===== config.mk =====
export PLATFORM = ihp-sg13g2
export DESIGN_NAME = proj_fm_scan_ctrl
export DESIGN_NICKNAME = d
export VERILOG_FILES = /design/src/rtl/proj_fm_scan_ctrl.sv
export SDC_FILE = /design/constraint.sdc
export NUM_CORES = 1
export LEC_CHECK = 0
export ABC_AREA = 1
export BUFFER_PORTS_ARGS = -buffer_cell sg13g2_buf_4
export CAP_MARGIN = 30
export CORE_MARGIN = 25
export CORE_UTILIZATION = 35
export DETAILED_ROUTE_END_ITERATION = 8
export SYNTH_ARGS = -nofsm -noshare
export SYNTH_HDL_FRONTEND = slang
export SYNTH_SLANG_ARGS = --single-unit

===== constraint.sdc =====
create_clock -name in_clk -period 1.45 [get_ports in_clk]
set_input_delay 0.29 -clock in_clk [delete_from_list [all_inputs] [get_ports in_clk]]
set_output_delay 0.29 -clock in_clk [all_outputs]
set_load 0.005 [all_outputs]

===== src/rtl/proj_fm_scan_ctrl.sv =====
// proj_fm_scan_ctrl: loads one FM window into RAM, then replays it NUM_PASSES times with stall/abort control.
// Optional PROJ_FM_SCAN_CTRL_PERF_EN adds a saturating busy-cycle counter on perf_cycles.
package proj_pkg;
  localparam int FM_BUFFER_SIZE = 64;
endpackage

module proj_fm_scan_ctrl #(
  parameter int DEPTH = proj_pkg::FM_BUFFER_SIZE,
  parameter int ADDR_W = $clog2(DEPTH),
  parameter int DATA_W = 32,
  parameter int NUM_PASSES = 4,
  parameter int PASS_W = $clog2(NUM_PASSES + 1)
) (
  input logic in_clk,
  input logic in_rst,
  input logic start,
  input logic abort,
  input logic in_valid,
  input logic [DATA_W-1:0] in_data,
  output logic in_ready,
  input logic stall,
  output logic ram_we,
  output logic ram_re,
  output logic [ADDR_W-1:0] ram_addr,
  output logic [DATA_W-1:0] ram_wdata,
  output logic out_valid,
  output logic [ADDR_W-1:0] out_addr,
  output logic [PASS_W-1:0] out_pass,
  output logic out_last,
  output logic busy,
  output logic done
`ifdef PROJ_FM_SCAN_CTRL_PERF_EN
  ,
  output logic [31:0] perf_cycles
`endif
);
  localparam logic [ADDR_W-1:0] A_LAST = ADDR_W'(DEPTH - 1);
  localparam logic [PASS_W-1:0] P_LAST = PASS_W'(NUM_PASSES - 1);
  typedef enum logic [2:0] {IDLE, LOAD, SCAN, DRAIN, DONE} state_t;
  state_t state, state_n;
  logic [ADDR_W-1:0] wr_ptr, rd_ptr;
  logic [PASS_W-1:0] pass;
  logic kill, wr, rd, wr_end, rd_wrap, rd_end;
  // abort and reset suppress any RAM access in the cycle they are seen
  always_comb begin
    kill = in_rst | abort;
    in_ready = state == LOAD && !kill;
    wr = in_ready && in_valid;
    rd = state == SCAN && !stall && !kill;
    wr_end = wr && wr_ptr == A_LAST;
    rd_wrap = rd_ptr == A_LAST;
    rd_end = rd && rd_wrap && pass == P_LAST;
    ram_we = wr;
    ram_re = rd;
    ram_addr = wr ? wr_ptr : rd ? rd_ptr : '0;
    ram_wdata = wr ? in_data : '0;
    busy = state != IDLE;
    done = state == DONE;
    state_n = state == IDLE ? (start ? LOAD : IDLE) :
              state == LOAD ? (wr_end ? SCAN : LOAD) :
              state == SCAN ? (rd_end ? DRAIN : SCAN) :
              state == DRAIN ? DONE : IDLE;
  end
  always_ff @(posedge in_clk) begin
    if (kill) begin
      state <= IDLE;
      wr_ptr <= '0;
      rd_ptr <= '0;
      pass <= '0;
      out_valid <= 1'b0;
      out_addr <= '0;
      out_pass <= '0;
      out_last <= 1'b0;
    end else begin
      state <= state_n;
      out_valid <= rd;
      if (wr) wr_ptr <= wr_end ? '0 : wr_ptr + 1'b1;
      if (rd) begin
        rd_ptr <= rd_wrap ? '0 : rd_ptr + 1'b1;
        pass <= rd_end ? '0 : rd_wrap ? pass + 1'b1 : pass;
        out_addr <= rd_ptr;
        out_pass <= pass;
        out_last <= rd_end;
      end
    end
  end
`ifdef PROJ_FM_SCAN_CTRL_PERF_EN
  always_ff @(posedge in_clk) begin
    if (in_rst) perf_cycles <= '0;
    else if (state == IDLE && start && !abort) perf_cycles <= '0;
    else if (busy && !abort && !(&perf_cycles)) perf_cycles <= perf_cycles + 1'b1;
  end
`endif
endmodule

* After elaboration in Yosys (flattened, before gate mapping)
Index checks and enable logic that the tools add are counted.
** Word-level totals
- Word-level logic and storage cells :: 46
- Register bits after elaboration :: 29
** Operators by class
- Equality and inequality tests :: 7
- Reductions and logical operators :: 13
- Bitwise gates (word level) :: 1
- $add $sub $neg :: 3
- Mux-type cells :: 14
** Operators with widths (count)
- $mux 32 :: 1
- $mux 6 :: 4
- $mux 3 :: 6
- $add 6x1->6 const B :: 2
- $eq 6x6->1 const B :: 2
- $eq 3x2->1 const B :: 3
- $logic_and 1x1->1 :: 7
- $add 3x1->3 const B :: 1
- $eq 3x1->1 const B :: 1
- $eq 3x3->1 const B :: 1
- $logic_not 3->1 :: 1
- $reduce_bool 3->1 :: 1
- $logic_not 1->1 :: 2
- $mux 1 :: 2
- $mux 2 :: 1
- $reduce_and 2->1 :: 1
- $reduce_bool 2->1 :: 1
- $or 1x1->1 :: 1

* Logic depth before layout (Yosys ltp)
Gate-level depths: netlist (run 1).
- Depth after elaboration :: 9
- Gate-level depth with buffers :: 8
- Mapped depth without buffers :: 8

* Least setup slack after synthesis (run 1)
No wires, ideal clock.
- Path kind :: input-to-output
- Start point :: in in_rst
- End point :: out ram_wdata[21]
- Stages :: 7
- Required time :: 1.160 ns
- Data arrival time :: 0.912 ns
- Setup slack :: 0.248 ns
- Path buffers :: 2
- Cells stage by stage :: nor2_2 -> nand3_1 -> inv_1 -> nand2_2 -> buf_4 -> buf_4 -> nor2b_1
** Between the ends
- Longest elaborated chain between the ends :: 5
** Ends and longest elaborated chain
- from (decl) :: line 15 : input logic in_rst,
- $or 1x1->1 :: line 46 : kill = in_rst | abort;
- $logic_not 1->1 :: line 47 : in_ready = state == LOAD && !kill;
- $logic_and 1x1->1 :: line 47
- net in_ready :: line 20 : output logic in_ready,
- $logic_and 1x1->1 :: line 48 : wr = in_ready && in_valid;
- $mux 32 :: line 56 : ram_wdata = wr ? in_data : '0;
- to (decl) :: line 25 : output logic [DATA_W-1:0] ram_wdata,
The timed path passes the listed nets, and every way through them passes these cells.

* Worst setup path after layout (run 1)
- Start point :: reg state[1]
- End point :: out ram_wdata[27]
** Between the ends
- Longest elaborated chain between the ends :: 4
** Ends and longest elaborated chain
- from (decl) :: line 40 : state_t state, state_n;
- from (signal assigned) :: line 75 : state <= state_n;
- $eq 3x1->1 :: line 47
- $logic_and 1x1->1 :: line 47
- $logic_and 1x1->1 :: line 48
- $mux 32 :: line 56
No other way between the ends.

==> impl_metrics.tcl, run 1 <==
set metrics [dict create \
    cts_tree "done" \
    cell_depth_of_the_worst_setup_path 8 \
    number_of_global_route_vias_before_repair 1758 \
    maximum_capacitance_violations 0 \
    final_slew_viol_count 0 \
    die_area_sq_um 19400 \
    finalHoldViolations 0 \
    syn-cell-area_sq_um 2800 \
    path_common_cell "buf_4" \
    overflow 0 \
    gp_routability_congestion 0.566 \
    synth.lib_cells_used.distinct 20 \
    max-vdd-ir-drop_mv 7.78 \
    place_area_sq_um 4390 \
    finalWirelength_um 8360 \
    holdCritStartpoint "stall" \
    timing.critical_path.cells "nor2_2 > nand3_1 > inv_2 > nand2_2 > buf_8 > buf_4 > nor2b_2 > buf_4" \
    critPathCaptureType "output pin" \
    drive_above_1_share_pct 40.6 \
    areaGrowthSynthToFinish_pct 72.8 \
    intPower_uw 1410 \
    antenna_found_initial 0 \
    crit_family "simple AND/OR/NAND/NOR gates" \
    placed_cells_incl_taps 322 \
    netlist_instances 194 \
    final_core_utilization_pct 62.6 \
    synth_top_area_share_pct 50.8 \
    r2r_start "state[1]$_SDFF_PP0_" \
    fmax_mhz 703 \
    preCtsSetupSlack_ps 19.1 \
    num_vias 1628 \
    total_leakage_power_uw 0.215 \
    setup_violations 0 \
    critical_path_data_required_time_ps 1160 \
    first_drt_iteration_drcs 66 \
    instances_no_fill 347 \
    p_sw_share_pct 14.4 \
    hold-worst-slack_ps 291 \
    num-nets-final 384 \
    htree_num_levels 3 \
    yosys_register_bits 29 \
    synth-seq-area-share_pct 50.8 \
    r2r.worst_path.cells 10 \
    fanout_violations 0 \
    reg2reg_slack_ps 200 \
    dieHeight_um 139 \
    worst_hold_path_type "primary input to flip-flop" \
    cts-root-buf "buf_4" \
    clk_transition_reported_paths_ps 40 \
    critical_path_peak_fanout 7 \
    wl_per_cell_um 24.1 \
    taps 0 \
    setup_ws_ps 27.3 \
    drt_first_pass_iters 4 \
    final.period_utilization_pct 98.1 \
    n_fill_cell 437 \
    cp_slowest_cell "dfrbpq_2" \
    initial_cell_density_of_the_core_pct 36.2 \
    critPathMaxStageDelay_ps 200 \
    clock_skew_ps 5.47 \
    outcome "finished clean" \
    critPathLaunchType "flip-flop" \
    clock_path_buffers 2 \
    final_critical_delay_including_setup_and_external_delays_ps 1420 \
    diodes 0 \
    core_sq_um 7720 \
    grt_setup_unrepaired "true" \
    yosys-top-cells-area "dfrbpq_1, nor2b_1, nand2_1" \
    groute.usage.overall_pct 5.84 \
    ant_nets 0 \
    hold_depth 4 \
    avgViaCountPerCell 4.69 \
    finalInstanceArea_sq_um 4840 \
    p_per_area_nw_per_um2 340 \
    pwr-share-comb_pct 8.0 \
    arrival_ps 1130 \
    worstPathBufferInverterCount 4 \
    path_class "flip-flop to output pin" \
    crit-reg2reg-capture "state[0]$_SDFF_PP0_" \
    worstSkewPairLatency_ps 220 \
    total_switching_power_uw 236 \
    pin_count_of_the_biggest_net_entering_global_routing 9 \
    worst_pin_slew_ps 208 \
    tritoncts_num_sinks 29 \
    io-pin-count 92 \
    detailedPlacementHpwl_um 6770 \
    floorplan.rows 23 \
    buffer_ports.inserted 91 \
    post_synth.cell_area_avg_sq_um 14.4 \
    pwr-share-clk_pct 26.1 \
    grt_pass1_wl_um 12200 \
    whs_endpoint "out_valid$_SDFF_PP0_" \
    ys.warnings.count 1 \
    synth_top_cell_by_area "dfrbpq_1" \
    die_x_um 139 \
    max-slew-margin-rel_pct 91.7 \
    cts_buffers 9 \
    drt_drc_violations_left 0 \
    pwr-share-seq_pct 65.9 \
]
[how the worst max path moves through the flow]
stage	start	end	slack (ps)
floorplan	in_rst	ram_wdata[21]	250
global placement	in_rst	ram_wdata[30]	80
detailed placement	in_rst	ram_wdata[22]	20
CTS	state[2]$_SDFF_PP0_	ram_wdata[22]	-8
global route	state[2]$_SDFF_PP0_	ram_addr[4]	-150
finish	state[1]$_SDFF_PP0_	ram_wdata[27]	30
[cell usage in the layout (no fill, tap or decap)]
master    Yosys  final
buf_4         2    100
nand2_1      32     30
tiehi         1     29
dfrbpq_1     29     28
inv_1        19     21
nor2b_2       1     21
buf_1         5     19
nor2_1       17     16
a21oi_1      14     14
nor2b_1      33     13
o21ai_1      12     12
nor3_1       10     10
nand3_1       9      9
buf_8         1      9
nor2_2        2      3
nand2_2       1      3
nand4_1       3      3
inv_2         1      2
buf_2         0      2
xnor2_1       1      1
xor2_1        1      1
dfrbpq_2      0      1
[worst min-delay path, delay by kind of cell]
kind          cells  cell delay, ps
buf+inv           2              90
simple gates      2              90
[flip-flops by register name, indices dropped and copies added, names as in the netlist]
signal / cells
state: 3
out_pass: 3
rd_ptr: 6
out_last: 1
pass: 3
wr_ptr: 6
out_valid: 1
out_addr: 6
[cells in the mapped netlist]
cell,number
nor2b_2,1
nor3_1,10
nor2_1,17
nand2_1,32
inv_1,19
buf_4,2
nor2b_1,33
a21oi_1,14
dfrbpq_1,29
xnor2_1,1
nor2_2,2
tiehi,1
buf_1,5
nand2_2,1
inv_2,1
xor2_1,1
o21ai_1,12
nand4_1,3
buf_8,1
nand3_1,9
[routing by layer]
| layer | wire length (um) | global-route usage [%] |
|---|---|---|
| Metal4 | 23 | 0 |
| Metal2 | 4980 | 15.2 |
| Metal3 | 3350 | 8.87 |
| Metal5 | 0 | 0 |
[what timing repair did]
| action | in CTS | in global routing |
|---|---|---|
| setup buffers | 8 | 8 |
| pin swaps | 4 | 5 |
| gates resized for setup | 3 | 38 |
| hold buffers | 0 | 0 |
| gates cloned | 0 | 0 |
| endpoints found under the setup margin | 38 | 46 |
[power groups by stage]
| stage | clock (uW) | sequential [uW] | combinational, uW |
|---|---|---|---|
| 2_1_floorplan | 0 | 1100 | 43.5 |
| 3_3_place_gp | 0 | 1100 | 114 |
| 3_5_place_dp | 0 | 1100 | 115 |
| 4_1_cts | 443 | 1080 | 117 |
| 5_1_grt | 484 | 1080 | 141 |
| 6_report | 428 | 1080 | 132 |
[cell families (layout without fill, tap and decap cells)]
| group | count (synthesis) | in the layout | synth area share, % |
|---|---|---|---|
| compound gates | 26 | 26 | 8.43 |
| xor+xnor | 2 | 2 | 1.04 |
| other cells | 1 | 29 | 0.259 |
| buf+inv | 28 | 153 | 7.13 |
| flops | 29 | 29 | 50.8 |
| simple gates | 108 | 108 | 32.4 |
[final cells by class]
cell class / instances / area, sq um / area share (%)
Multi-Input combinational cell: 136 / 1250 / 25.9
Clock inverter: 3 / 16.3 / 0.338
Timing Repair Buffer: 121 / 1690 / 34.9
Tie cell: 29 / 210 / 4.35
Clock buffer: 9 / 131 / 2.70
Sequential cell: 29 / 1420 / 29.4
Inverter: 20 / 112 / 2.33
[through the flow]
step	power [uW]	TNS, ps
after floorplan	1140	0
after global placement	1210	0
after detailed placement	1210	0
after CTS	1640	-8.41
after global routing	1710	-3560
final	1640	0
(Power assumes the default switching activity.)
==> run 2, diff against run 1 <==
ABC_AREA = 0   (was 1)
clock period = 1.5 ns   (was 1.45 ns; I/O delays follow)
==> impl_metrics.tcl, run 2 <==
set metrics [dict create \
    core_sq_um 8450 \
    grt_pass1_wl_um 11800 \
    synth-seq-area-share_pct 46.3 \
    cts-root-buf "buf_4" \
    n_fill_cell 480 \
    worst_hold_path_type "flip-flop to flip-flop" \
    drt_drc_violations_left 0 \
    final.setup.tns_ps 0 \
    critical_path_peak_fanout 8 \
    antenna_found_initial 0 \
    combined_area_of_the_multi_input_logic_cells_sq_um 1380 \
    taps 0 \
    yosys_register_bits 29 \
    synth_top_cells_by_count "and2_1, dfrbpq_1, nand2_1, nor2_1, a21oi_1" \
    final_critical_delay_including_setup_and_external_delays_ps 1420 \
    tritoncts_num_sinks 29 \
    floorplan.rows 24 \
    htree_num_levels 3 \
    detailedPlacementHpwl_um 7110 \
    num_vias 1666 \
    clock_path_buffers 2 \
    maximum_capacitance_violations 0 \
    total_leakage_power_uw 0.267 \
    number_of_global_route_vias_before_repair 1708 \
    max-vdd-ir-drop_mv 3.51 \
    post_synth.cell_area_avg_sq_um 15.9 \
    overflow 0 \
    wl_per_cell_um 24.3 \
    holdCritStartpoint "pass[2]$_SDFFE_PP0P_" \
    timing_startpoint_of_the_critical_path "state[1]$_SDFF_PP0_" \
    final_slew_viol_count 0 \
    p_per_area_nw_per_um2 330 \
    r2r.worst_path.cells 5 \
    critPathCaptureType "output pin" \
    netlist_instances 193 \
    cts_tree "done" \
    dieHeight_um 144 \
    areaGrowthSynthToFinish_pct 54.5 \
    avgViaCountPerCell 4.96 \
    path_class "flip-flop to output pin" \
    pin_count_of_the_biggest_net_entering_global_routing 9 \
    critPathLaunchType "flip-flop" \
    ant_nets 0 \
    diodes 0 \
    arrival_ps 1120 \
    fanout_violations 0 \
    synth.lib_cells_used.distinct 28 \
    max-slew-margin-rel_pct 88.8 \
    final.period_utilization_pct 94.6 \
    syn-cell-area_sq_um 3070 \
    synth_top_cell_by_area "dfrbpq_1" \
    clk_transition_reported_paths_ps 40 \
    grt_setup_unrepaired "false" \
    most-common-layout-cells "buf_4, and2_1, tiehi, dfrbpq_1, nand2_1" \
    regArea_sq_um 1420 \
    clock_skew_ps 4.46 \
    setup_violations 0 \
    initial_cell_density_of_the_core_pct 36.3 \
    reg2reg_slack_ps 320 \
    r2r_start "state[1]$_SDFF_PP0_" \
    crit-reg2reg-capture "out_last$_SDFFE_PP0P_" \
    most_numerous_cell_in_the_yosys_netlist "and2_1" \
    io-pin-count 92 \
    die_x_um 144 \
    synth_top_area_share_pct 46.3 \
    worstSkewPairLatency_ps 220 \
    worst_pin_slew_ps 280 \
    layout_top_registers "out_addr: 6 flops, rd_ptr: 6 flops, wr_ptr: 6 flops" \
    layout_commonest_cell "buf_4" \
    ctsHoldBuffers 0 \
    yosys-top-cells-area "dfrbpq_1, and2_1, nand2_1" \
    buffer_ports.inserted 91 \
    overall_power_after_layout_uw 1560 \
    ys.warnings.count 1 \
    die_area_sq_um 20600 \
    most_used_flip_flop_cell_after_synthesis "dfrbpq_1" \
    first_drt_iteration_drcs 99 \
    gp_routability_congestion 0.487 \
    finalHoldViolations 0 \
    drt_first_pass_iters 4 \
    fmax_mhz 705 \
    outcome "finished clean" \
    drive_above_1_share_pct 33.6 \
    cts_buffers 9 \
    groute.usage.overall_pct 5.47 \
    critical_path.endpoint "ram_wdata[14]" \
    num-nets-final 373 \
    finalWirelength_um 8180 \
    critical_path_data_required_time_ps 1200 \
]
-- run 2: changes by cell type in the layout (fill, tap and decap cells not counted), moves of 6 or more --
cell	change
and2_1	+38
buf_8	-6
inv_1	-10
nand2_1	-8
nor2b_1	-12
nor2b_2	-21
o21ai_1	-7
-- run 2: power by group --
group / internal [uW] / switching [uW]
combinational: 63.5 / 39.7
sequential: 1050 / 0.759
clock: 225 / 190
-- run 2: per-stage QoR --
stage | hold WS, ps | setup WS [ps] | cells | instance area [sq um] | utilization [%]
after floorplan | 259 | 233 | 221 | 3270 | -
after global routing | 299 | 1.80 | 336 | 4740 | 56.1
final | 282 | 81.0 | 336 | 4740 | 56.1
after global placement | 272 | 109 | 322 | 4550 | 53.8
after CTS | 285 | 17.0 | 335 | 4700 | 55.7
after detailed placement | 275 | 99.0 | 322 | 4550 | 53.8
-- run 2: worst min-delay path by stage --
stage                            to  slack [ps]  cells after the start
5_1_grt         state[2]$_SDFF_PP0_         300                      4
3_5_place_dp   pass[2]$_SDFFE_PP0P_         280                      2
4_1_cts        pass[2]$_SDFFE_PP0P_         280                      2
2_1_floorplan  pass[2]$_SDFFE_PP0P_         260                      2
6_report       pass[2]$_SDFFE_PP0P_         280                      2
3_3_place_gp   pass[2]$_SDFFE_PP0P_         270                      2
-- run 2: worst max-delay path, cell delays in order, from the launching register on --
cell and delay, ps:
dfrbpq_1 240, nor4_2 140, and2_2 160, buf_8 90, buf_1 90, and2_1 100, buf_4 90
-- run 2: cell families (layout without fill, tap and decap cells) --
| kind of cell | count (synthesis) | count (layout) | synth area share, % |
|---|---|---|---|
| other cells | 1 | 29 | 0.236 |
| buf+inv | 19 | 134 | 8.69 |
| xor+xnor | 12 | 12 | 5.67 |
| simple gates | 109 | 109 | 31.9 |
| flops | 29 | 29 | 46.3 |
| compound gates | 23 | 23 | 7.20 |
-- run 2: layer usage --
metal / share of wire (%) / wire, um / up-vias / track usage [%]
Metal1: - / - / 912 / -
Metal2: 65 / 5330 / 740 / 15.9
Metal3: 33 / 2730 / 14 / 7.09
Metal4: 1.6 / 128 / 0 / 0
Metal5: 0 / 0 / - / 0
-- run 2: cell type report --
class	instances	area share, %
tie	29	4.44
inverter	8	0.918
sequential	29	30.0
clock inverter	3	0.344
timing repair buffer	114	32.5
multi-input combinational	144	29.0
clock buffer	9	2.75
-- run 2: timing repair --
item,CTS,global route
resized for setup,1,6
setup buffers,1,1
pin swaps,1,3
gates cloned,0,0
endpoints found under the setup margin,28,31
==> run 3, diff against run 2 <==
CORE_MARGIN = unset   (was 25)
==> impl_metrics.tcl, run 3 (same netlist as run 2, synthesis figures left out) <==
set metrics [dict create \
    gp_routability_congestion 0.482 \
    arrival_ps 1120 \
    pwr-share-comb_pct 6.5 \
    overflow 0 \
    total_switching_power_uw 220 \
    taps 0 \
    combined_area_of_the_multi_input_logic_cells_sq_um 1380 \
    detailedPlacementHpwl_um 6340 \
    n_fill_cell 486 \
    final.setup.tns_ps 0 \
    final_critical_delay_including_setup_and_external_delays_ps 1420 \
    most-common-layout-cells "buf_4, and2_1, tiehi, dfrbpq_1, nand2_1" \
    path_class "flip-flop to output pin" \
    first_drt_iteration_drcs 146 \
    max-vdd-ir-drop_mv 2.41 \
    pwr-share-seq_pct 67.4 \
    groute.usage.overall_pct 6.26 \
    outcome "finished clean" \
    die_area_sq_um 16600 \
    buffer_ports.inserted 91 \
    p_per_area_nw_per_um2 326 \
    place_area_sq_um 4530 \
    worst_hold_path_type "flip-flop to flip-flop" \
    io-pin-count 92 \
    dieHeight_um 129 \
    wl_per_cell_um 22.2 \
    finalWirelength_um 7500 \
    maximum_capacitance_violations 0 \
    pin_count_of_the_biggest_net_entering_global_routing 9 \
    metal3_wirelength_um 2580 \
    drt_drc_violations_left 0 \
    highest-signal-layer "Metal4" \
    worstSkewPairLatency_ps 220 \
    finalInstanceArea_sq_um 4770 \
    cts_tree "done" \
    areaGrowthSynthToFinish_pct 55.5 \
    critical_path_data_required_time_ps 1200 \
    final.period_utilization_pct 94.7 \
    htree_num_levels 3 \
    tritoncts_num_sinks 29 \
    die_x_um 129 \
    num-nets-final 374 \
    number_of_global_route_vias_before_repair 1637 \
    layout_top_registers "out_addr: 6 flops, rd_ptr: 6 flops, wr_ptr: 6 flops" \
    diodes 0 \
    fmax_mhz 704 \
    drive_above_1_share_pct 35.0 \
    setup_violations 0 \
    regArea_sq_um 1430 \
    max-slew-margin-rel_pct 89.3 \
    cts_buffers 9 \
    critical_path_peak_fanout 6 \
    floorplan.rows 24 \
    intPower_uw 1330 \
    grt_pass1_wl_um 11100 \
    critPathCaptureType "output pin" \
    num_vias 1616 \
    pwr-share-clk_pct 26.1 \
    worst_pin_slew_ps 268 \
    grt_setup_unrepaired "true" \
    p_sw_share_pct 14.2 \
    overall_power_after_layout_uw 1560 \
    clock_skew_ps 3.27 \
    core_sq_um 8450 \
    critPathLaunchType "flip-flop" \
    avgViaCountPerCell 4.80 \
    fanout_violations 0 \
    wl_metal4_um 89 \
    finalHoldViolations 0 \
    cts-root-buf "buf_4" \
    drt_first_pass_iters 4 \
    clock_path_buffers 2 \
    routedLengthmetal2_um 4820 \
    initial_cell_density_of_the_core_pct 36.3 \
    total_leakage_power_uw 0.261 \
    layout_commonest_cell "buf_4" \
    clk_transition_reported_paths_ps 40 \
    ant_nets 0 \
    antenna_found_initial 0 \
    final_slew_viol_count 0 \
]
[run 3: what timing repair did]
action	in CTS	in global routing
setup endpoints to repair	21	29
setup buffers	0	3
pin swaps	1	4
resized for setup	5	12
hold buffers	0	0
[run 3: worst max-delay path, cell delays in order (launching register included)]
cell      delay, ps
dfrbpq_2        200
nor4_2          160
and2_2          160
buf_2           110
buf_2           100
and2_1           90
buf_4            90
[run 3: per-layer routing]
layer	vias up	GRT usage, %
Metal3	9	8.38
Metal4	0	0
Metal5	-	0
Metal1	915	-
Metal2	692	17.8
[run 3: through the flow]
step                      setup WS, ps  util, %  cells  hold slack [ps]
after floorplan                    233        -    221              259
after global placement            97.5     53.6    322              272
after detailed placement          57.8     53.6    322              288
after CTS                         11.2     55.6    334              296
after global routing             -15.8     56.5    337              310
final                             79.0     56.5    337              293
[run 3: worst paths after layout]
kind                   startpoint                     to  slack [ps]  depth (start not counted)
max           state[2]$_SDFF_PP0_          ram_wdata[23]          80                          6
min reg2reg  pass[2]$_SDFFE_PP0P_   pass[2]$_SDFFE_PP0P_         290                          2
max reg2reg   state[2]$_SDFF_PP0_  out_last$_SDFFE_PP0P_         320                          6
min          pass[2]$_SDFFE_PP0P_   pass[2]$_SDFFE_PP0P_         290                          2
[run 3: power groups by stage]
stage          sequential, uW  combinational [uW]  clock [uW]
2_1_floorplan            1060                35.3           0
3_3_place_gp             1060                96.9           0
3_5_place_dp             1060                98.0           0
4_1_cts                  1050                99.1         423
5_1_grt                  1050                 110         461
6_report                 1050                 101         406
[run 3: cell type report]
type / instances / area share [%]
tie: 29 / 4.41
timing repair buffer: 115 / 32.9
multi-input combinational: 144 / 28.8
inverter: 8 / 0.912
clock inverter: 3 / 0.342
clock buffer: 9 / 2.74
sequential: 29 / 29.9
